## src/rtl/snn_pkg.sv

```systemverilog
// Shared definitions for the spiking-network event path.
// Holds the default requester count, event address width and event FIFO
// depth, the event address type, and a helper that sizes index fields.
package snn_pkg;

    localparam int NUM_REQ_DEF = 4;
    localparam int ADDR_W_DEF  = 4;
    localparam int DEPTH_DEF   = 8;

    // Presynaptic event address at the default width.
    typedef logic [ADDR_W_DEF-1:0] evt_addr_t;

    // Width of an index into n items. It is never zero, so a single
    // requester still gets a legal one-bit vector.
    function automatic int idx_width(input int n);
        return (n > 1) ? $clog2(n) : 1;
    endfunction

endpackage

```

## src/rtl/rr_arbiter.sv

```systemverilog
// Round-robin arbiter for event requesters.
// The search for a requester starts at rr_ptr and wraps modulo NUM_REQ.
// The first index found with its request high wins.
// Ports:
//   enable    - when low, no grant is issued (FIFO full, or reset asserted)
//   req       - per-requester request bits
//   rr_ptr    - index where the search starts
//   gnt       - one-hot grant; all zero when there is no winner
//   gnt_idx   - binary index of the winner
//   gnt_valid - a grant was issued
module rr_arbiter
    import snn_pkg::*;
#(
    parameter  int NUM_REQ = NUM_REQ_DEF,
    localparam int IDX_W   = idx_width(NUM_REQ)
) (
    input  logic               enable,
    input  logic [NUM_REQ-1:0] req,
    input  logic [IDX_W-1:0]   rr_ptr,
    output logic [NUM_REQ-1:0] gnt,
    output logic [IDX_W-1:0]   gnt_idx,
    output logic               gnt_valid
);

    int idx;

    always_comb begin
        gnt       = '0;
        gnt_idx   = '0;
        gnt_valid = 1'b0;
        idx       = 0;
        if (enable) begin
            for (int k = 0; k < NUM_REQ; k++) begin
                // rr_ptr is always below NUM_REQ, so one subtraction is enough to wrap.
                idx = int'(rr_ptr) + k;
                if (idx >= NUM_REQ) begin
                    idx = idx - NUM_REQ;
                end
                if (!gnt_valid && req[idx]) begin
                    gnt[idx]  = 1'b1;
                    gnt_idx   = IDX_W'(idx);
                    gnt_valid = 1'b1;
                end
            end
        end
    end

endmodule

```

## src/rtl/event_scheduler.sv

```systemverilog
// Event scheduler: accepts events from NUM_REQ requesters, using round-robin
// arbitration, and queues them in a DEPTH-entry FIFO. The events are then
// dispatched in order to the neuron core.
// Ports:
//   clock, reset   - single clock; asynchronous active-high reset
//   req, req_addr  - per-requester request and address
//                    (requester i uses slice [i*ADDR_W +: ADDR_W])
//   gnt            - one-hot grant; an event moves when req[i] and gnt[i] are both high
//   hold           - core is in its spike/store phase; dispatch is paused
//   out_valid      - the FIFO head is presented to the core
//   out_addr       - the FIFO head address (0 when the FIFO is empty)
//   out_ready      - the core takes the presented event
//   count, full    - FIFO occupancy, and the flag for occupancy == DEPTH
module event_scheduler
    import snn_pkg::*;
#(
    parameter  int NUM_REQ = NUM_REQ_DEF,
    parameter  int ADDR_W  = ADDR_W_DEF,
    parameter  int DEPTH   = DEPTH_DEF,
    localparam int CNT_W   = $clog2(DEPTH) + 1
) (
    input  logic                      clock,
    input  logic                      reset,
    input  logic [NUM_REQ-1:0]        req,
    input  logic [NUM_REQ*ADDR_W-1:0] req_addr,
    output logic [NUM_REQ-1:0]        gnt,
    input  logic                      hold,
    output logic                      out_valid,
    output logic [ADDR_W-1:0]         out_addr,
    input  logic                      out_ready,
    output logic [CNT_W-1:0]          count,
    output logic                      full
);

    localparam int PTR_W = $clog2(DEPTH);
    localparam int IDX_W = idx_width(NUM_REQ);

    logic [IDX_W-1:0]  rr_ptr_q,  rr_ptr_d;
    logic [PTR_W-1:0]  wr_ptr_q,  wr_ptr_d;
    logic [PTR_W-1:0]  rd_ptr_q,  rd_ptr_d;
    logic [CNT_W-1:0]  count_q,   count_d;
    logic [ADDR_W-1:0] mem_q [DEPTH];

    logic [IDX_W-1:0]  gnt_idx;
    logic              gnt_valid;
    logic [ADDR_W-1:0] push_addr;
    logic              push;
    logic              pop;

    assign full = (count_q == CNT_W'(DEPTH));

    // Full blocks grants outright, even when a pop happens in the same
    // cycle. Because of this a push can never land in a slot that is still occupied.
    rr_arbiter #(.NUM_REQ(NUM_REQ)) u_arb (
        .enable    (!full && !reset),
        .req       (req),
        .rr_ptr    (rr_ptr_q),
        .gnt       (gnt),
        .gnt_idx   (gnt_idx),
        .gnt_valid (gnt_valid)
    );

    always_comb begin
        push_addr = '0;
        for (int i = 0; i < NUM_REQ; i++) begin
            if (gnt_idx == IDX_W'(i)) begin
                push_addr = req_addr[i*ADDR_W +: ADDR_W];
            end
        end
    end

    // The arbiter only grants a requesting index, so a grant is a transfer.
    assign push      = gnt_valid;
    assign out_valid = (count_q != '0) && !hold;
    assign out_addr  = (count_q != '0) ? mem_q[rd_ptr_q] : '0;
    assign pop       = out_valid && out_ready;
    assign count     = count_q;

    always_comb begin
        rr_ptr_d = rr_ptr_q;
        if (push) begin
            rr_ptr_d = (gnt_idx == IDX_W'(NUM_REQ - 1)) ? '0 : gnt_idx + IDX_W'(1);
        end
        // DEPTH is a power of two, so the pointers wrap by natural overflow.
        wr_ptr_d = wr_ptr_q + PTR_W'(push);
        rd_ptr_d = rd_ptr_q + PTR_W'(pop);
        count_d  = count_q + CNT_W'(push) - CNT_W'(pop);
    end

    always_ff @(posedge clock or posedge reset) begin
        if (reset) begin
            rr_ptr_q <= '0;
            wr_ptr_q <= '0;
            rd_ptr_q <= '0;
            count_q  <= '0;
        end else begin
            rr_ptr_q <= rr_ptr_d;
            wr_ptr_q <= wr_ptr_d;
            rd_ptr_q <= rd_ptr_d;
            count_q  <= count_d;
        end
    end

    // Storage is not reset. Clearing count_q hides any stale entries.
    always_ff @(posedge clock) begin
        if (push) begin
            mem_q[wr_ptr_q] <= push_addr;
        end
    end

endmodule

```

## config.mk

```make
export PLATFORM = asap7
export DESIGN_NAME = event_scheduler
export DESIGN_NICKNAME = d
export VERILOG_FILES = /design/src/rtl/snn_pkg.sv /design/src/rtl/rr_arbiter.sv /design/src/rtl/event_scheduler.sv
export SDC_FILE = /design/constraint.sdc
export NUM_CORES = 1
export LEC_CHECK = 0
export ABC_AREA = 1
export BUFFER_PORTS_ARGS = -buffer_cell BUFx2_ASAP7_75t_R
export CORE_UTILIZATION = 25
export CORNER = TC
export DETAILED_ROUTE_END_ITERATION = 10
export PLACE_DENSITY_LB_ADDON = 0.1
export SLEW_MARGIN = 20
export SYNTH_ARGS = -nofsm -noshare
export SYNTH_HDL_FRONTEND = slang
export SYNTH_SLANG_ARGS = --single-unit
```

## constraint.sdc

```tcl
# times in ps, capacitances in fF
create_clock -name clock -period 350 [get_ports clock]
set_input_delay 35 -clock clock [delete_from_list [all_inputs] [get_ports clock]]
set_output_delay 35 -clock clock [all_outputs]
set_load 0.5 [all_outputs]
```

==> impl_results.md, run 1 <==
- Yosys Warn Count: 1
- Mapped cell area: 46.03 sq um
- DR WL/cell: 1.764 um
- Syn Area/Cell: 0.1319 sq um
- CTS tree: done
- Max Cap Viol: 0
- Via count: 3136
- Synth unique cells: 31
- Main synth FF type: DFFHQNx1
- Non-Filler Instances: 551
- Total power: 1510 uW
- Die Ht: 15.57 um
- Number of diodes: 0
- Pleak: 0.04799 uW
- Number of H-tree levels: 2
- Root Buffer: BUFx4
- First-pass GRT wire length: 1610 um
- Num rows: 49
- Worst-Margin Slew: 108.9 ps
- Failing checks: negative setup slack
- Crit path required time: 315 ps
- Initial DRT Pass Iterations: 3
- Crit Path Max Fanout: 5
- Worst slew margin: 65.95%
- Slew Limit Fails: 0
- DRC errors left: 0
- FF-to-FF setup slack: -23 ps
- Final ANT Viol Nets: 0
- Vias per cell: 5.691
- Count leader, synth: AO21x1
- Final Cell Area: 59.19 sq um
- IR drop worst, VDD: 3920 uV
- Share of the clock period used by the worst path after layout: 111.0%
- M4 wire len: 39 um
- Kind of end point of the critical path: output pin
- RSZ-0062 raised after global routing: yes
- Final setup violation count: 37
- Worst hold path class: in2async
- Clock Skew: 2.676 ps
- Core Region: 178.6 sq um
- Synth top area share: 20.27%
- Seq/Total Area, Yosys: 30.16%
- Share of cells above drive strength 1: 48.34%
- Worst-Skew Late Latency: 58 ps
- Vias in the first global route: 3284
- Top post-synthesis cells by area: DFFHQNx1 20%, NAND2x2 14%, OAI21x1 11%
- DPL Wire Length: 797.2 um
- Peak Freq: 2574 MHz
- Outcome: finished, violations left
- Final Hold Fails: 0
- CP Class: reg2out
- GPL Wtd Cong: 0.5299
- Hold slack final: 16.99 ps
- M3 WL: 488 um
- Area delta synth->final: 28.60%
- DP Area: 55.75 sq um
- Overall Global Routing Usage: 5.269%
- Pwr per Cell Area: 25520 mW/mm^2
- Top post-synthesis cells by count: 48 x AO21x1, 44 x NAND2x2, 44 x OAI21x1, 32 x DFFHQNx1
- Maximum number of pins on one net before global-route repair: 19
- Setup TNS: -813.1 ps
- Setup ws final: -38.51 ps
- Post-Synthesis Cells: 349
- Fin nets: 478
- Total clock sinks: 44
- Routed M2 length: 410 um
- Worst-path clk slew: 25 ps
- Total die area: 242.4 sq um
- Asr flop ratio synth: 27.27%
- Max layer used: M5
- Clk buf depth: 2
- Startpoint Class: flip-flop
- Grt total ovfl: 0
- Initial Util: 25.77%
- Cells after DPL: 531
- Die Width: 15.57 um
- FF+latch count, synth: 44
- WP data arrival: 354 ps
- Cell accounting for the most synthesized area: DFFHQNx1
- Ports: 38
- Fin crit period: 388.5 ps
- IO buf count: 37
- TritonCTS buffer count: 5
- Initial drt markers: 46
- Routed wire length: 972 um
## cells by family (layout without fill, tap and decap cells)
| family | count (synthesis) | in the layout | share of synthesized area (%) |
|---|---|---|---|
| simple gates | 142 | 142 | 34.84 |
| compound gates | 112 | 112 | 25.25 |
| flops | 44 | 44 | 30.16 |
| buf+inv | 37 | 130 | 5.005 |
| xor+xnor | 12 | 12 | 4.213 |
| fa+ha+maj | 1 | 1 | 0.4435 |
| other cells | 1 | 12 | 0.09503 |
## sequential cells by signal, summed over array words and instances, names as in the netlist
signal,flops
mem_q,32
count,4
rr_ptr_q,2
rd_ptr_q,3
wr_ptr_q,3
## power breakdown
part | switching (uW) | total, uW | internal (uW) | leakage (uW)
registers | 48.0 | 336 | 288 | 0.00951
clock network | 52.3 | 108 | 55.6 | 0.00139
logic | 545 | 1070 | 522 | 0.0371
total | 645 | 1510 | 865 | 0.0480
## area by class of cell
cell class,count,area (sq um)
tie,12,0.5249
timing repair buffer,97,9.040
multi-input combinational,267,30.63
clock inverter,1,0.07290
sequential,44,13.88
clock buffer,6,0.9477
fill,894,119.4
inverter,26,1.239
tap,98,2.858
## worst max-delay path, stage by stage, from the launching register on
cell and delay (ps):
DFFASRHQNx1 69, BUFx6f 29, BUFx6f 20, NOR2x2 11
BUFx3 19, OAI21x1 13, AOI21x1 24, NAND2x2 13
BUFx3 20, OR3x1 28, NAND2x1 11, OA21x2 21
BUFx3 16
## routing by layer
metal / global-route usage (%) / vias to the layer above
M2: 11.63 / 1703
M4: 1.471 / 30
M1: - / 1333
M5: 1.797 / 0
M7: 0 / -
M6: 0 / 0
M3: 10.66 / 70
## cells in the final DEF (no fill, tap or decap)
master       netlist  final
NOR2x2             4     11
BUFx3              2     45
INVx3              0      1
INVx2              2      3
XOR2x2             9      9
XOR2x1             1      1
NAND3x1           10     10
XNOR2x2            2      2
BUFx6f             1     18
NOR2x1            22     15
DFFHQNx1          32     32
INVx5              0      1
BUFx2              6     34
AND2x4             0      2
AO21x1            48     48
AND3x1             4      4
OR3x1              2      2
DFFASRHQNx1       12     12
TIEHIx1            1     12
NAND2x1           19     14
OR2x2             24     24
AOI21x1           14     14
BUFx24             0      1
AO32x1             1      1
OAI21x1           44     44
NAND2x2           44     49
AO22x2             0      1
BUFx4              0      5
OR4x1              1      1
AND2x2            11      9
NOR3x1             1      1
OA21x2             4      4
FAx1               1      1
INVx1             24     22
## final timing paths
check / start / end / cells past startpoint
hold reg to reg: mem_q[3][1]$_DFFE_PP_ / mem_q[3][1]$_DFFE_PP_ / 2
max in group asynchronous: reset / rd_ptr_q[1]$_DFF_PP0_ / 3
setup reg to reg: rr_ptr_q[0]$_DFFE_PP0P_ / mem_q[2][2]$_DFFE_PP_ / 16
hold / removal: reset / rr_ptr_q[0]$_DFFE_PP0P_ / 3
min in group clock: out_ready / rd_ptr_q[0]$_DFF_PP0_ / 3
setup / recovery: rr_ptr_q[0]$_DFFE_PP0P_ / gnt[0] / 12
## stage by stage
step | setup slack, ps | utilization (%)
2_1_floorplan | -35.91 | -
3_3_place_gp | -28.96 | 31.22
3_5_place_dp | -30.87 | 31.22
4_1_cts | -44.63 | 32.65
5_1_grt | -54.31 | 33.14
6_report | -38.51 | 33.14
## what timing repair did
action                                 4_1_cts  5_1_grt
gates cloned                                 1        0
setup buffers                                9        2
setup endpoints to repair                   38       45
hold buffers                                 1        0
resized for setup                           15       15
pin swaps                                   18       18
endpoints found under the hold margin       12        0
Power figures use the tool's default switching activity.
==> run 2: changes to the inputs <==
--- a/config.mk
+++ b/config.mk
@@ -7,10 +7,12 @@
 export LEC_CHECK = 0
 export ABC_AREA = 1
 export BUFFER_PORTS_ARGS = -buffer_cell BUFx2_ASAP7_75t_R
+export CORE_ASPECT_RATIO = 1.5
 export CORE_UTILIZATION = 25
 export CORNER = TC
 export DETAILED_ROUTE_END_ITERATION = 10
 export PLACE_DENSITY_LB_ADDON = 0.1
+export RECOVER_POWER = 100
 export SLEW_MARGIN = 20
 export SYNTH_ARGS = -nofsm -noshare
 export SYNTH_HDL_FRONTEND = slang
==> impl_results.md, run 2 (same netlist as run 1, synthesis figures left out) <==
- Pwr per Cell Area: 25120 mW/mm^2 (-1.6%)
- Clk buf depth: 2 (unchanged)
- DR WL/cell: 1.783 um (+1.1%)
- IR drop worst, VDD: 4966 uV (+27%)
- Worst-Skew Late Latency: 58 ps (about the same)
- Fin nets: 478 (unchanged)
- TritonCTS buffer count: 5 (unchanged)
- Fillcell total: 901 (+0.78%)
- Total clock sinks: 44 (unchanged)
- Kind of end point of the critical path: output pin
- Peak Freq: 2539 MHz (-1.4%)
- Vias in the first global route: 3258 (-0.79%)
- Share of the clock period used by the worst path after layout: 112.5% (+1.5 points)
- Number of diodes: 0 (unchanged)
- Final ANT Viol Nets: 0 (unchanged)
- Largest Register: mem_q
- Failing checks: negative setup slack
- GPL Wtd Cong: 0.5140 (-3.0%)
- First-pass GRT wire length: 1658 um (+3.0%)
- Ports: 38 (unchanged)
- Num rows: 61 (+24%)
- Initial drt markers: 24 (-48%)
- DPL Wire Length: 869.4 um (+9.1%)
- Startpoint Class: flip-flop
- Worst hold path class: in2async
- Root Buffer: BUFx4
- Most common cell after layout, fill and taps aside: AO21x1
- IO buf count: 37 (unchanged)
- Psw: 645.9 uW (about the same)
- Fin crit period: 393.8 ps (+5.317 ps)
- Worst-Margin Slew: 105.1 ps (-3.813 ps)
- Die Width: 13.08 um (-16%)
- Grt total ovfl: 0 (unchanged)
- CTS tree: done
- Total die area: 243.5 sq um (+0.46%)
- Max reg flops: 32 (unchanged)
- RSZ-0062 raised after global routing: yes
- Max Cap Viol: 0 (unchanged)
- Worst-path clk slew: 26 ps (about the same)
- Final setup violation count: 36 (-2.7%)
- Worst slew margin: 67.15% (+1.2 points)
- Core Region: 181.4 sq um (+1.6%)
- Outcome: finished, violations left
- Most frequent cells in the layout: 48 x AO21x1, 46 x NAND2x2, 44 x OAI21x1
- Via count: 3088 (-1.5%)
- Int Pwr: 843.1 uW (-2.5%)
- Initial DRT Pass Iterations: 2 (-1)
- Setup ws final: -43.83 ps (-5.317 ps)
- Net Sw Frac: 43.38% (+0.65 points)
- Routed wire length: 1027 um (+5.7%)
- CP Class: reg2out
- Die Ht: 18.62 um (+20%)
- WP data arrival: 359 ps (+5 ps)
- Register share of total power: 22.7% (+0.5 points)
- Share of cells above drive strength 1: 47.14% (-1.2 points)
- Overall Global Routing Usage: 5.562% (+0.29 points)
- Area delta synth->final: 28.79%
- Number of H-tree levels: 2 (unchanged)
- Clk network pwr share: 6.2% (-0.9 points)
- Hold slack final: 14.68 ps (-2.303 ps)
- Pleak: 0.04708 uW (-1.9%)
- Slew Limit Fails: 0 (unchanged)
- Vias per cell: 5.361 (-5.8%)
- Final Hold Fails: 0 (unchanged)
- Clock Skew: 2.813 ps (+0.1363 ps)
- Crit path required time: 315 ps (about the same)
- Logic pwr share: 71.1% (+0.5 points)
- Maximum number of pins on one net before global-route repair: 19 (unchanged)
- Crit Path Max Fanout: 6 (+1)
- DRC errors left: 0 (unchanged)
- Fin util: 32.67% (-0.47 points)
- Initial Util: 25.37% (-0.40 points)
[run 2: cell types whose count changed in the layout (fill, tap and decap cells not counted), sizes merged]
cell | before | now
BUF | 103 | 104
[run 2: through the flow]
| stage | worst slack [ps] | TNS [ps] | instance area [sq um] | cells | total power, uW |
|---|---|---|---|---|---|
| floorplan | -35.91 | -1153 | 46.64 | 360 | 1103 |
| global placement | -22.78 | -621.7 | 56.80 | 557 | 1366 |
| detailed placement | -24.19 | -700.3 | 56.80 | 557 | 1368 |
| CTS | -50.64 | -1120 | 59.22 | 576 | 1505 |
| global route | -61.61 | -1628 | 59.28 | 576 | 1559 |
| finish | -43.83 | -899.3 | 59.28 | 576 | 1489 |
[run 2: cell type report]
class	count	area, sq um	share of cell area [%]
Inverter	26	1.254	2.115
Multi-Input combinational cell	267	30.38	51.25
Tap cell	122	3.558	6.001
Clock buffer	7	0.7582	1.279
Tie cell	12	0.5249	0.8854
Clock inverter	1	0.08748	0.1476
Timing Repair Buffer	97	8.835	14.90
Sequential cell	44	13.88	23.41
[run 2: worst max-delay path, cell delays in order (launching register included)]
cell	delay [ps]
DFFASRHQNx1	67
BUFx6f	28
XNOR2x2	47
NAND2x1	23
OAI21x1	21
NAND2x2	17
NAND2x1	15
NAND2x2	23
AND2x4	24
BUFx3	17
BUFx2	17
[run 2: repair_timing]
item / CTS / global route
pin swaps: 17 / 7
cloned: 1 / 0
hold endpoints to repair: 7 / 0
setup buffers: 9 / 1
endpoints found under the setup margin: 38 / 40
hold buffers: 1 / 0
resized for setup: 15 / 9
[run 2: worst paths after layout]
path | endpoint | from | slack, ps | cells after the start
max in group asynchronous | count[3]$_DFF_PP0_ | reset | 309 | 3
min in group clock | rd_ptr_q[0]$_DFF_PP0_ | out_ready | 20 | 3
worst max-delay path | gnt[2] | rr_ptr_q[0]$_DFFE_PP0P_ | -44 | 10
worst max register to register | mem_q[7][0]$_DFFE_PP_ | rr_ptr_q[0]$_DFFE_PP0P_ | -27 | 14
worst min register to register | mem_q[7][1]$_DFFE_PP_ | mem_q[7][1]$_DFFE_PP_ | 66 | 2
worst min-delay path | rr_ptr_q[0]$_DFFE_PP0P_ | reset | 15 | 3
[run 2: routing by layer]
layer	vias up	track usage (%)	routed length (um)
M1	1334	-	-
M2	1662	9.968	330
M3	61	13.72	629
M4	31	0.8173	24
M5	0	1.968	43
M6	0	0	0
M7	-	0	0
[run 2: power by group through the flow]
stage	sequential, uW	clock, uW	combinational (uW)
floorplan	335	0	768
global placement	347	0	1020
detailed placement	347	0	1020
CTS	340	93.3	1070
global route	345	97.6	1120
finish	339	91.6	1060
==> run 3: changes to the inputs <==
--- a/config.mk
+++ b/config.mk
@@ -7,12 +7,14 @@
 export LEC_CHECK = 0
 export ABC_AREA = 1
 export BUFFER_PORTS_ARGS = -buffer_cell BUFx2_ASAP7_75t_R
+export CAP_MARGIN = 0
 export CORE_ASPECT_RATIO = 1.5
-export CORE_UTILIZATION = 25
+export CORE_UTILIZATION = 54
 export CORNER = TC
 export DETAILED_ROUTE_END_ITERATION = 10
 export PLACE_DENSITY_LB_ADDON = 0.1
 export RECOVER_POWER = 100
+export SETUP_SLACK_MARGIN = 50.0
 export SLEW_MARGIN = 20
 export SYNTH_ARGS = -nofsm -noshare
 export SYNTH_HDL_FRONTEND = slang
==> impl_results.md, run 3 (same netlist as run 1, synthesis figures left out) <==
- Initial drt markers: 30 (+25%)
- Root Buffer: BUFx4
- Worst slew margin: 64.64% (-2.5 points)
- Num rows: 41 (-33%)
- Largest Register: mem_q
- Share of the clock period used by the worst path after layout: 113.5% (+0.93 points)
- Total clock sinks: 44 (unchanged)
- First-pass GRT wire length: 1495 um (-9.8%)
- Max Cap Viol: 0 (unchanged)
- Hold slack final: 1.104 ps (-13.58 ps)
- Die Width: 9.538 um (-27%)
- Share of cells above drive strength 1: 48.48% (+1.3 points)
- Failing checks: negative setup slack
- Outcome: finished, violations left
- Crit path required time: 315 ps (about the same)
- Kind of end point of the critical path: output pin
- IO buf count: 37 (unchanged)
- Vias per cell: 5.969 (+11%)
- Cells after DPL: 512 (-8.1%)
- Multi-input combinational cell area: 30.52 sq um (+0.43%)
- Ports: 38 (unchanged)
- RSZ-0062 raised after global routing: yes
- Routed wire length: 922 um (-10%)
- Fillcell total: 442 (-51%)
- Clk buf depth: 2 (unchanged)
- Startpoint Class: flip-flop
- Area delta synth->final: 28.38%
- GPL Wtd Cong: 0.5522 (+7.4%)
- Register Area: 13.88 sq um (unchanged)
- WP data arrival: 362 ps (+3 ps)
- Grt total ovfl: 0 (unchanged)
- Cts hold-fix bufs: 0 (-1)
- FF-to-FF setup slack: -43 ps (-16 ps)
- Worst Setup SP: rr_ptr_q[0]$_DFFE_PP0P_
- CP Capture Point: gnt[0]
- Vias in the first global route: 3274 (+0.49%)
- Max reg flops: 32 (unchanged)
- Worst-Margin Slew: 113.1 ps (+8.002 ps)
- Psw: 656.7 uW (+1.7%)
- Number of diodes: 0 (unchanged)
- Worst-Skew Late Latency: 58 ps (about the same)
- IR drop worst, VDD: 7034 uV (+42%)
- Slew Limit Fails: 0 (unchanged)
- Logic pwr share: 71.3% (+0.2 points)
- Most common cell after layout, fill and taps aside: AO21x1
- Peak Freq: 2518 MHz (-0.82%)
- TritonCTS buffer count: 5 (unchanged)
- Worst hold path class: in2async
- Place WS: -27.31 ps (-3.112 ps)
- Pwr per Cell Area: 26050 mW/mm^2 (+3.7%)
- Register share of total power: 22.0% (-0.7 points)
- DPL Wire Length: 743.3 um (-15%)
- Clk network pwr share: 6.7% (+0.5 points)
- Net Sw Frac: 42.67% (-0.71 points)
- Initial DRT Pass Iterations: 3 (+1)
- DR WL/cell: 1.701 um (-4.6%)
- DRC errors left: 0 (unchanged)
- Setup TNS: -1433 ps (-534.0 ps)
- Total power: 1539 uW (+3.4%)
- Fin crit period: 397.1 ps (+3.259 ps)
- Crit Path Max Fanout: 6 (unchanged)
- Initial Util: 55.40% (+30 points)
- Most frequent cells in the layout: 48 x AO21x1, 46 x NAND2x2, 46 x BUFx3
- Fin nets: 484 (+1.3%)
- Setup ws final: -47.09 ps (-3.259 ps)
- CP Class: reg2out
- CTS tree: done
- Clock Skew: 3.515 ps (+0.7019 ps)
- Via count: 3235 (+4.8%)
- R2r startpoint: rr_ptr_q[0]$_DFFE_PP0P_
- Non-Filler Instances: 542 (-5.9%)
- Number of H-tree levels: 2 (unchanged)
- Final setup violation count: 38 (+5.6%)
- Worst-path clk slew: 27 ps (about the same)
- Worst reg2reg path depth: 15 (+1)
- Pleak: 0.04818 uW (+2.3%)
- Reg2Reg Capture Point: mem_q[1][1]$_DFFE_PP_
- Int Pwr: 882.4 uW (+4.7%)
- Overall Global Routing Usage: 9.418% (+3.9 points)
- Total die area: 126.9 sq um (-48%)
- Maximum number of pins on one net before global-route repair: 16 (-3)
- Final Hold Fails: 0 (unchanged)
- Final ANT Viol Nets: 0 (unchanged)
- Core Region: 83.09 sq um (-54%)
- Die Ht: 13.31 um (-29%)
run 3: cell types whose count changed in the layout (fill, tap and decap cells not counted), moves of 2 or more:
cell,previous run,this run
INVx5,0,2
BUFx6f,16,18
BUFx3,41,46
BUFx10,0,2
BUFx2,41,39
run 3: worst min path at each step:
stage | end | slack, ps
after floorplan | count[0]$_DFF_PP0_ | 39
after global placement | mem_q[3][3]$_DFFE_PP_ | 66
after detailed placement | mem_q[3][3]$_DFFE_PP_ | 66
after CTS | rr_ptr_q[0]$_DFFE_PP0P_ | 0.8
after global routing | rr_ptr_q[0]$_DFFE_PP0P_ | 2
final | count[3]$_DFF_PP0_ | 1
run 3: layout make-up:
type | instances | share of cell area (%)
flip-flops and latches | 44 | 23.49
well taps | 82 | 4.046
multi-input cells | 267 | 51.64
tie cells | 12 | 0.8882
inverters | 26 | 2.147
clock buffers | 7 | 1.554
repair buffers | 103 | 16.06
clock inverters | 1 | 0.1727
run 3: what timing repair did:
action | CTS | global route
hold endpoints to repair | 0 | 0
setup buffers | 15 | 6
gates cloned | 1 | 0
endpoints found under the setup margin | 49 | 49
resized for setup | 29 | 0
pin swaps | 11 | 7
run 3: worst max-delay path, cell delays in order (launching register included):
cell	delay (ps)
DFFASRHQNx1	68
BUFx6f	27
XNOR2x2	47
BUFx3	24
OAI21x1	20
NAND2x2	14
BUFx3	22
OR3x1	29
NAND2x1	12
OA21x2	22
BUFx2	17
run 3: per-layer routing:
layer / share of wire, % / up-vias / wire length [um] / track usage (%)
M7: 0 / - / 0 / 0
M2: 30 / 1754 / 274 / 15.87
M1: - / 1348 / - / -
M4: 4.3 / 26 / 40 / 2.039
M6: 0 / 0 / 0 / 0
M5: 3.6 / 0 / 33 / 3.143
M3: 62 / 107 / 574 / 23.71
run 3: stage by stage:
step / utilization (%) / instance area, sq um
2_1_floorplan: - / 46.64
3_3_place_gp: 66.50 / 55.26
3_5_place_dp: 66.50 / 55.26
4_1_cts: 70.66 / 58.71
5_1_grt: 71.12 / 59.09
6_report: 71.12 / 59.09
run 3: power by group through the flow:
stage                     combinational, uW  clock (uW)  sequential [uW]
after floorplan                         768           0              335
after global placement                 1000           0              343
after detailed placement               1010           0              344
after CTS                              1100         104              339
after global routing                   1140         109              344
final                                  1100         104              338
